[src/rtl/split_check_if.sv]
// Candidate, split-walk and result signals between the solver front end
// and the split check sequencer.
interface split_check_if #(
    parameter int IDX_W = 3,
    parameter int ID_W  = 8
);
    logic             cand_valid;
    logic             cand_ready;
    logic [ID_W-1:0]  cand_id;
    logic             hold;
    logic             abort;
    logic [IDX_W-1:0] split_sel;
    logic             split_x;
    logic             res_valid;
    logic             res_ready;
    logic             res_pass;
    logic [IDX_W-1:0] res_fail_idx;
    logic [ID_W-1:0]  res_id;
    logic [15:0]      stat_checked;
    logic [15:0]      stat_passed;

    modport master (
        output cand_valid, cand_id, abort, split_x, res_ready,
        input  cand_ready, hold, split_sel, res_valid, res_pass,
        input  res_fail_idx, res_id, stat_checked, stat_passed
    );

    modport slave (
        input  cand_valid, cand_id, abort, split_x, res_ready,
        output cand_ready, hold, split_sel, res_valid, res_pass,
        output res_fail_idx, res_id, stat_checked, stat_passed
    );
endinterface

[src/rtl/split_check_sched.sv]
// Walks the split checker outputs one per cycle, stops on the first false
// split and reports pass/fail with the failing index.
module split_check_sched #(
    parameter int NUM_SPLITS = 8,
    parameter int IDX_W      = 3,
    parameter int ID_W       = 8
) (
    input  logic          clk,
    input  logic          rst,
    split_check_if.slave  bus
);
    typedef enum logic [1:0] {
        IDLE = 2'd0,
        EVAL = 2'd1,
        DONE = 2'd2
    } state_t;

    localparam logic [IDX_W-1:0] LAST = IDX_W'(NUM_SPLITS - 1);

    state_t           state;
    logic [IDX_W-1:0] sel_q;
    logic             pass_q;
    logic [IDX_W-1:0] fail_idx_q;
    logic [ID_W-1:0]  id_q;
    logic [15:0]      stat_checked_q;
    logic [15:0]      stat_passed_q;

    always_ff @(posedge clk) begin
        if (rst) begin
            state          <= IDLE;
            sel_q          <= '0;
            pass_q         <= 1'b0;
            fail_idx_q     <= '0;
            id_q           <= '0;
            stat_checked_q <= '0;
            stat_passed_q  <= '0;
        end else begin
            unique case (state)
                IDLE: begin
                    if (bus.cand_valid) begin
                        id_q  <= bus.cand_id;
                        sel_q <= '0;
                        state <= EVAL;
                    end
                end
                EVAL: begin
                    // abort wins over a false split in the same cycle
                    priority case (1'b1)
                        bus.abort: begin
                            sel_q <= '0;
                            state <= IDLE;
                        end
                        !bus.split_x: begin
                            pass_q     <= 1'b0;
                            fail_idx_q <= sel_q;
                            state      <= DONE;
                        end
                        (sel_q == LAST): begin
                            pass_q     <= 1'b1;
                            fail_idx_q <= '0;
                            state      <= DONE;
                        end
                        default: sel_q <= sel_q + 1'b1;
                    endcase
                end
                DONE: begin
                    if (bus.res_ready) begin
                        sel_q <= '0;
                        state <= IDLE;
                        if (stat_checked_q != 16'hFFFF)
                            stat_checked_q <= stat_checked_q + 16'd1;
                        if (pass_q && stat_passed_q != 16'hFFFF)
                            stat_passed_q <= stat_passed_q + 16'd1;
                    end
                end
                default: state <= IDLE;
            endcase
        end
    end

    assign bus.cand_ready   = (state == IDLE);
    assign bus.hold         = (state == EVAL);
    assign bus.res_valid    = (state == DONE);
    assign bus.split_sel    = sel_q;
    assign bus.res_pass     = pass_q;
    assign bus.res_fail_idx = fail_idx_q;
    assign bus.res_id       = id_q;
    assign bus.stat_checked = stat_checked_q;
    assign bus.stat_passed  = stat_passed_q;
endmodule
[src/flat_wrapper.sv]
// flat-port wrapper written by rule: the top's interface ports become plain ports
module split_check_sched_flat 
#(
    parameter int NUM_SPLITS = 8,
    parameter int IDX_W      = 3,
    parameter int ID_W       = 8
)
  (clk, rst, bus_cand_valid, bus_cand_id, bus_abort, bus_split_x, bus_res_ready, bus_cand_ready, bus_hold, bus_split_sel, bus_res_valid, bus_res_pass, bus_res_fail_idx, bus_res_id, bus_stat_checked, bus_stat_passed);
  split_check_if #(.IDX_W(IDX_W), .ID_W(ID_W)) bus_i ();
  input  logic clk;
  input  logic rst;
  input wire logic [$bits(bus_i.cand_valid)-1:0] bus_cand_valid;
  input wire logic [$bits(bus_i.cand_id)-1:0] bus_cand_id;
  input wire logic [$bits(bus_i.abort)-1:0] bus_abort;
  input wire logic [$bits(bus_i.split_x)-1:0] bus_split_x;
  input wire logic [$bits(bus_i.res_ready)-1:0] bus_res_ready;
  output wire logic [$bits(bus_i.cand_ready)-1:0] bus_cand_ready;
  output wire logic [$bits(bus_i.hold)-1:0] bus_hold;
  output wire logic [$bits(bus_i.split_sel)-1:0] bus_split_sel;
  output wire logic [$bits(bus_i.res_valid)-1:0] bus_res_valid;
  output wire logic [$bits(bus_i.res_pass)-1:0] bus_res_pass;
  output wire logic [$bits(bus_i.res_fail_idx)-1:0] bus_res_fail_idx;
  output wire logic [$bits(bus_i.res_id)-1:0] bus_res_id;
  output wire logic [$bits(bus_i.stat_checked)-1:0] bus_stat_checked;
  output wire logic [$bits(bus_i.stat_passed)-1:0] bus_stat_passed;
  assign bus_i.cand_valid = bus_cand_valid;
  assign bus_i.cand_id = bus_cand_id;
  assign bus_i.abort = bus_abort;
  assign bus_i.split_x = bus_split_x;
  assign bus_i.res_ready = bus_res_ready;
  assign bus_cand_ready = bus_i.cand_ready;
  assign bus_hold = bus_i.hold;
  assign bus_split_sel = bus_i.split_sel;
  assign bus_res_valid = bus_i.res_valid;
  assign bus_res_pass = bus_i.res_pass;
  assign bus_res_fail_idx = bus_i.res_fail_idx;
  assign bus_res_id = bus_i.res_id;
  assign bus_stat_checked = bus_i.stat_checked;
  assign bus_stat_passed = bus_i.stat_passed;
  split_check_sched #(.NUM_SPLITS(NUM_SPLITS), .IDX_W(IDX_W), .ID_W(ID_W)) u_core (.clk(clk), .rst(rst), .bus(bus_i));
endmodule
[config.mk]
export PLATFORM = ihp-sg13g2
export DESIGN_NAME = split_check_sched_flat
export DESIGN_NICKNAME = d
export VERILOG_FILES = /design/src/rtl/split_check_if.sv /design/src/rtl/split_check_sched.sv /design/src/flat_wrapper.sv
export SDC_FILE = /design/constraint.sdc
export NUM_CORES = 1
export LEC_CHECK = 0
export ABC_AREA = 1
export BUFFER_PORTS_ARGS = -buffer_cell sg13g2_buf_2
export CORE_MARGIN = 20
export CORE_UTILIZATION = 35
export DETAILED_ROUTE_END_ITERATION = 12
export PLACE_DENSITY = 0.59
export SLEW_MARGIN = 10
export SYNTH_ARGS = -nofsm -noshare
export SYNTH_HDL_FRONTEND = slang
export SYNTH_SLANG_ARGS = --single-unit
[constraint.sdc]
create_clock -name clk -period 2 [get_ports clk]
set_input_delay 0.4 -clock clk [delete_from_list [all_inputs] [get_ports clk]]
set_output_delay 0.4 -clock clk [all_outputs]
set_load 0.03 [all_outputs]
# Word-level counts from Yosys, hierarchy flattened
# Index checks and enable logic that the tools add are counted.
# W data, S select, Z words.
[classes] add_sub_neg=3 n_eq_ne=11 mux=16 n_bitwise=1 reduce_logical=9
[ops] cell="$add A16 B1 Y16 const B" n=2
[ops] cell="$ne A16 B16 Y1 const B" n=2
[ops] cell="$mux W3" n=7
[ops] cell="$reduce_and A3 Y1" n=4
[ops] cell="$mux W2" n=5
[ops] cell="$pmux W3 S3" n=1
[ops] cell="$ne A3 B3 Y1 const B" n=2
[ops] cell="$pmux W2 S3" n=1
[ops] cell="$reduce_and A5 Y1" n=1
[ops] cell="$ne A2 B2 Y1 const B" n=2
[ops] cell="$ne A4 B3 Y1 const B" n=1
[ops] cell="$add A3 B1 Y3 const B" n=1
[ops] cell="$eq A3 B3 Y1 const B" n=1
[ops] cell="$reduce_bool A3 Y1" n=1
[ops] cell="$eq A2 B1 Y1 const B" n=1
[ops] cell="$eq A2 B2 Y1 const B" n=1
[ops] cell="$logic_not A2 Y1" n=1
[ops] cell="$mux W1" n=2
[ops] cell="$ne A2 B1 Y1 const B" n=1
[ops] cell="$reduce_and A2 Y1" n=1
[ops] cell="$logic_and A1 B1 Y1" n=1
[ops] cell="$not A1 Y1" n=1
[word_totals] register_bits=49 input_bits=14 word_cells=47

# Logic depth before layout (Yosys ltp)
# Gate-level depths: netlist (run 1).
[depth] word_depth=5 depth_mapped=12 mapped_depth_nobuf=12

# Worst setup path after synthesis (run 1)
# No wires, ideal clock.
[synth_path] path_kind="register to register" from="register u_core.stat_passed_q[1] (netlist: u_core.bus.stat_passed[1])" to="register u_core.stat_passed_q[9] (netlist: u_core.bus.stat_passed[9])" setup_time_ns=0.118 t_arrival_ns=1.638 required_time_ns=1.882 slack_ns=0.243 stages_incl_launch_ff=13 path_cell_list="dfrbpq_1 -> nand2_2 -> nor3_2 -> nand4_1 -> nor3_2 -> nand4_1 -> nor3_2 -> nand3_1 -> buf_4 -> nand2_2 -> inv_8 -> nor2_2 -> nor2_1"
[synth_via] elab_chain_len=3
[synth_rtl] item="from (decl)" line="split_check_sched.sv:26" source="logic [15:0] stat_passed_q;"
[synth_rtl] item="from (signal assigned)" line="split_check_sched.sv:73" source="stat_passed_q <= stat_passed_q + 16'd1;"
[synth_rtl] item="parallel branches: the longest is 3 deep, another holds $add A16 B1 Y16"
# Several ways; the timed one is not identified.
# A chain may end at the register's enable or synchronous reset.

# Final worst setup path (run 1)
[layout_path] from="register u_core.stat_passed_q[1] (netlist: u_core.bus.stat_passed[1])" to="register u_core.stat_passed_q[13] (netlist: u_core.bus.stat_passed[13])"
# The elaborated chain is that of the path after synthesis.

==> flow_metrics.tcl, run 1 <==
set metrics [dict create \
    status "complete, no violations" \
    fill_cells 795 \
    worstPathMaxFanout 4 \
    nets 459 \
    drive_gt1_frac 0.213 \
    path_delay_family "simple AND/OR/NAND/NOR gates" \
    placementRows 29 \
    crit_path_end "u_core.bus.stat_passed[13]$_SDFFE_PP0P_" \
    cp_cell_sequence "nand2_2, nor3_2, nand4_1, buf_2, nor3_2, nand4_1, buf_1, buf_1, buf_1, buf_1, buf_1, nor2_2, xnor2_1, nand3_1, a21oi_1" \
    hold_class "reg -> reg" \
    wirelength_mm 9.23 \
    drv_slew 0 \
    worst_setup_path_start_kind "register" \
    ys_seq_elements 49 \
    numCtsBuffers 9 \
    pre_cts_ws_ns 0.0425 \
    final_common_cell "buf_2" \
    track_usage 0.0527 \
    slew_headroom 0.878 \
    root_buffer "buf_4" \
    synth_area_per_cell_um2 15.2 \
    r2r-end "u_core.bus.stat_passed[13]$_SDFFE_PP0P_" \
    p_per_area_nw_per_um2 317 \
    max_freq_ghz 0.540 \
    crit_path_start "u_core.bus.stat_passed[1]$_SDFFE_PP0P_" \
    r2r_cells 15 \
    first_pass_iters 4 \
    grt_first_pass_wirelength_mm 14.2 \
    synthTopCellsByArea "dfrbpq_1 (52%), a21oi_1 (6.1%), nand2_1 (5.6%)" \
    synth_seq_area_share 0.518 \
    synth_top_cell_by_area "dfrbpq_1" \
    yosysWarnings 1 \
    yosys.area.top_type_share 0.518 \
    crit_top_cell "buf_1" \
    cap_violations 0 \
    clk_pin_slew_worst_paths_ns 0.05 \
    p_leak_nw 437 \
    core-area_um2 12600 \
    synth_ff_type "dfrbpq_1" \
    cp.arrival_ns 1.96 \
    peakVddDrop_uv 4280 \
    drv_fanout 0 \
    place_area_um2 5550 \
    insertion_delay_ns 0.23 \
    cts_tree "done" \
    vias_per_cell 5.03 \
    r2r_slack_ns 0.15 \
    chipHeight_um 155 \
    io_buffers 63 \
    initial_core_util 0.368 \
    critPathBufInv 6 \
    hold_viol_final 0 \
    overflow 0 \
    antenna_cells 0 \
    cts_hold_buf 0 \
    grt_max_degree 9 \
    h-tree-depth 3 \
    tightest_slew_ns 0.307 \
    crit_cells 15 \
    rsz0062_at_grt "no" \
    area_growth_pct 25.8 \
    final_cell_mix "buf_2 (66), tiehi (49), dfrbpq_1 (45)" \
    grt_pass1_vias 2305 \
    num_vias 2263 \
    antenna_found_initial 0 \
    gp_congestion 0.501 \
    crit_slowest_cell "dfrbpq_2" \
    layout_setup_ws_ns 0.148 \
    period_share 0.926 \
    wl_per_cell_um 20.5 \
    setup_violations 0 \
    syn-instance-count 305 \
    r2r_start "u_core.bus.stat_passed[1]$_SDFFE_PP0P_" \
    crit_path_end_kind "register" \
    crit_path_max_incr_delay_ns 0.20 \
    fin_setup_tns_ns 0 \
    nWellTaps 0 \
    final_cell_area_um2 5830 \
    pin_count 64 \
    fin_crit_ns 1.85 \
    remaining_drc_errors 0 \
    dp_hpwl_mm 7.19 \
    die_area_um2 24000 \
    ys_types 26 \
    cts_sinks 49 \
    fin_worst_skew_ns 0.00217 \
    drtIter0Drc 118 \
    cts.path.max_buffers 2 \
    synth.cell_area_um2 4630 \
    antenna_left 0 \
    required_ns 2.11 \
    fp.dieW_um 155 \
    criticalPathCategory "reg -> reg" \
]
[metal layers]
layer,wire [um],track usage,vias up
Metal3,4490,0.0925,27
Metal5,0,0,-
Metal4,175,0,0
Metal1,-,-,1258
Metal2,4560,0.121,978
[cells in the mapped netlist (2+ instances only)]
| library cell | count |
|---|---|
| a21oi_1 | 31 |
| a22oi_1 | 4 |
| and2_1 | 3 |
| buf_1 | 8 |
| buf_8 | 2 |
| dfrbpq_1 | 49 |
| inv_1 | 37 |
| nand2_1 | 36 |
| nand2_2 | 2 |
| nand2b_1 | 5 |
| nand3_1 | 20 |
| nand4_1 | 6 |
| nor2_1 | 35 |
| nor2_2 | 9 |
| nor2b_1 | 7 |
| nor3_1 | 11 |
| nor3_2 | 3 |
| o21ai_1 | 16 |
| xnor2_1 | 14 |
[kinds of logic after synthesis]
family / count (synthesis) / synth area share
AOI/OAI and AO/OA: 52 / 0.105
and+or+nand+nor: 138 / 0.254
buffers and inverters: 50 / 0.0748
other: 1 / 0.00157
DFF: 49 / 0.518
xor gates and xnor gates: 15 / 0.0470
[tightest hold or removal path: cells and delay by family (launching register included)]
kind                   cells  cell delay, ns
buffers and inverters      1            0.03
AOI/OAI and AO/OA          1            0.05
DFF                        1            0.18
[power by group]
part	switching, W	internal [W]
Combinational	0.0000659	0.0000299
Sequential	0.00000547	0.00134
Clock	0.000229	0.000177
Total	0.000300	0.00155
[flip-flops by register name, summed over array words and instances (netlist names)]
signal,flops
u_core.bus.res_pass,1
u_core.bus.res_fail_idx,3
u_core.state,2
u_core.bus.split_sel,3
u_core.bus.stat_passed,16
u_core.bus.res_id,8
u_core.bus.stat_checked,16
[cell type report]
cell class / instances / area, um^2 / area share
Timing Repair Buffer: 92 / 787 / 0.135
Clock buffer: 9 / 131 / 0.0224
Sequential cell: 49 / 2410 / 0.413
Multi-Input combinational cell: 205 / 1880 / 0.323
Inverter: 39 / 227 / 0.0389
Clock inverter: 7 / 38.1 / 0.00654
Tie cell: 49 / 356 / 0.0610
[how the worst min path moves through the flow]
stage	startpoint	to	slack, ns	cells after the start
finish	u_core.bus.res_id[0]$_SDFFE_PP0P_	u_core.bus.res_id[0]$_SDFFE_PP0P_	0.29	2
global route	u_core.bus.res_id[6]$_SDFFE_PP0P_	u_core.bus.res_id[6]$_SDFFE_PP0P_	0.31	2
CTS	u_core.bus.res_id[4]$_SDFFE_PP0P_	u_core.bus.res_id[4]$_SDFFE_PP0P_	0.29	2
detailed placement	u_core.bus.res_id[4]$_SDFFE_PP0P_	u_core.bus.res_id[4]$_SDFFE_PP0P_	0.28	2
global placement	u_core.bus.res_id[2]$_SDFFE_PP0P_	u_core.bus.res_id[2]$_SDFFE_PP0P_	0.28	2
floorplan	u_core.bus.res_id[0]$_SDFFE_PP0P_	u_core.bus.res_id[0]$_SDFFE_PP0P_	0.36	2
[metrics by stage]
step / cells / total power (W) / hold WS, ns / utilization
4_1_cts: 437 / 0.00187 / 0.295 / 0.455
3_3_place_gp: 421 / 0.00146 / 0.276 / 0.441
5_1_grt: 450 / 0.00191 / 0.308 / 0.464
2_1_floorplan: 353 / 0.00142 / 0.356 / -
6_report: 450 / 0.00185 / 0.290 / 0.464
3_5_place_dp: 421 / 0.00146 / 0.279 / 0.441
[repair_timing]
action,4_1_cts,5_1_grt
setup buffers,0,15
gates resized for setup,0,6
endpoints found under the setup margin,0,12
Note: power is estimated with default switching activity, not from simulation.
==> inputs of run 2 (changes only) <==
--- a/config.mk
+++ b/config.mk
@@ -7,10 +7,13 @@
 export LEC_CHECK = 0
 export ABC_AREA = 1
 export BUFFER_PORTS_ARGS = -buffer_cell sg13g2_buf_2
+export CELL_PAD_IN_SITES_DETAIL_PLACEMENT = 1
+export CELL_PAD_IN_SITES_GLOBAL_PLACEMENT = 1
 export CORE_MARGIN = 20
 export CORE_UTILIZATION = 35
 export DETAILED_ROUTE_END_ITERATION = 12
-export PLACE_DENSITY = 0.59
+export PLACE_DENSITY = 0.72
+export RECOVER_POWER = 50
 export SLEW_MARGIN = 10
 export SYNTH_ARGS = -nofsm -noshare
 export SYNTH_HDL_FRONTEND = slang
==> constraint.sdc (replaced) <==
create_clock -name clk -period 2.15 [get_ports clk]
set_input_delay 0.43 -clock clk [delete_from_list [all_inputs] [get_ports clk]]
set_output_delay 0.43 -clock clk [all_outputs]
set_load 0.03 [all_outputs]
==> run 2 against run 1 <==
  * Register-to-register slack worse by 0.03 ns
  * Combinational power shrank 9.9%
  * Clock power shrank 6.2%
  * Critical path type unchanged
  * Largest cell class unchanged
==> flow_metrics.tcl, run 2 (synthesis results as in run 1) <==
set metrics [dict create \
    status "complete, no violations" \
    fin_worst_skew_ns 0.00551 \
    fill_cells 952 \
    criticalPathCategory "reg -> reg" \
    initial_core_util 0.368 \
    io_buffers 63 \
    hold_viol_final 0 \
    area_growth_pct 22.4 \
    place_area_um2 5540 \
    fp.dieW_um 155 \
    whs_ns 0.291 \
    final_cell_area_um2 5670 \
    chipHeight_um 155 \
    crit_top_cell "nor3_2" \
    hold_class "reg -> reg" \
    track_usage 0.0567 \
    crit_path_max_incr_delay_ns 0.25 \
    final_cell_mix "buf_1 (66), dfrbpq_1 (49), tiehi (49)" \
    num_vias 2246 \
    first_pass_iters 4 \
    antenna_cells 0 \
    power.total_w 0.00172 \
    antenna_left 0 \
    cp_cell_sequence "nand2_2, nor3_2, nand4_1, buf_2, nor3_2, nand4_1, nor3_2, nand3_1, buf_1, nand2_2, inv_8, buf_1, nor2_2, nor2_1" \
    remaining_drc_errors 0 \
    cap_violations 0 \
    insertion_delay_ns 0.23 \
    p_per_area_nw_per_um2 303 \
    drv_fanout 0 \
    overflow 0 \
    tightest_slew_ns 0.293 \
    worst_setup_path_start_kind "register" \
    clk_pin_slew_worst_paths_ns 0.05 \
    pin_count 64 \
    cp.arrival_ns 2.16 \
    final_common_cell "buf_1" \
    drive_gt1_frac 0.0973 \
    nWellTaps 0 \
    nets 451 \
    cts_sinks 49 \
    crit_slowest_cell "dfrbpq_1" \
    vias_per_cell 5.08 \
    fin_util 0.451 \
    root_buffer "buf_4" \
    h-tree-depth 3 \
    crit_path_end_kind "register" \
    drv_slew 0 \
    cts.path.max_buffers 2 \
    placementRows 29 \
    cts_tree "done" \
    gp_congestion 0.513 \
    dp_hpwl_mm 7.76 \
    grt_first_pass_wirelength_mm 15.4 \
    wl_per_cell_um 21.8 \
    grt_pass1_vias 2416 \
    drtIter0Drc 88 \
    core-area_um2 12600 \
    wirelength_mm 9.64 \
    antenna_found_initial 0 \
    worstPathMaxFanout 7 \
    grt_max_degree 9 \
    fin_crit_ns 2.03 \
    setup_violations 0 \
    p_leak_nw 400 \
    cts_hold_buf 0 \
    slew_headroom 0.883 \
    required_ns 2.28 \
    max_freq_ghz 0.492 \
    period_share 0.945 \
    die_area_um2 24000 \
    peakVddDrop_uv 3180 \
    numCtsBuffers 9 \
]
run 2: changes by cell type in the layout (fill, tap and decap cells not counted), sizes merged:
cell and change:
buf -8
run 2: power breakdown:
group,switching [W],internal [W]
registers,0.00000514,0.00125
logic,0.0000613,0.0000250
clock network,0.000215,0.000164
total,0.000282,0.00143
run 2: worst paths after layout:
kind,start,end,slack (ns),cells past startpoint
max reg2reg,u_core.bus.stat_passed[1]$_SDFFE_PP0P_,u_core.bus.stat_passed[4]$_SDFFE_PP0P_,0.12,14
min,u_core.bus.res_id[7]$_SDFFE_PP0P_,u_core.bus.res_id[7]$_SDFFE_PP0P_,0.29,2
max,u_core.bus.stat_passed[1]$_SDFFE_PP0P_,u_core.bus.stat_passed[4]$_SDFFE_PP0P_,0.12,14
min reg2reg,u_core.bus.res_id[7]$_SDFFE_PP0P_,u_core.bus.res_id[7]$_SDFFE_PP0P_,0.29,2
run 2: worst max-delay path, delay by kind of cell (launching register included):
kind | cells | cell delay, ns
flops | 1 | 0.25
simple gates | 10 | 1.28
buf+inv | 4 | 0.41
run 2: area by class of cell:
cell class | instances | area, um^2 | share of cell area
Tie cell | 49 | 356 | 0.0627
Inverter | 39 | 227 | 0.0400
Timing Repair Buffer | 84 | 642 | 0.113
Clock buffer | 9 | 131 | 0.0230
Clock inverter | 7 | 38.1 | 0.00672
Multi-Input combinational cell | 205 | 1880 | 0.331
Sequential cell | 49 | 2400 | 0.423
run 2: layer usage:
layer   share of wire  routed length [um]  vias to the layer above  global-route usage
Metal1              -                   -                     1247                   -
Metal5              0                   0                        -                   0
Metal4          0.013                 122                        0                   0
Metal2           0.52                5050                      981               0.139
Metal3           0.46                4470                       18              0.0936
run 2: timing repair:
action                                  4_1_cts  5_1_grt
gates resized for setup                       0        1
endpoints found under the setup margin        0        8
setup buffers                                 0        6
run 2: metrics by stage:
stage,setup TNS (ns),setup slack (ns),instances
floorplan,0,0.393,353
global placement,0,0.230,420
detailed placement,0,0.0277,420
CTS,0,0.0176,436
global route,-0.456,-0.0710,442
finish,0,0.117,442
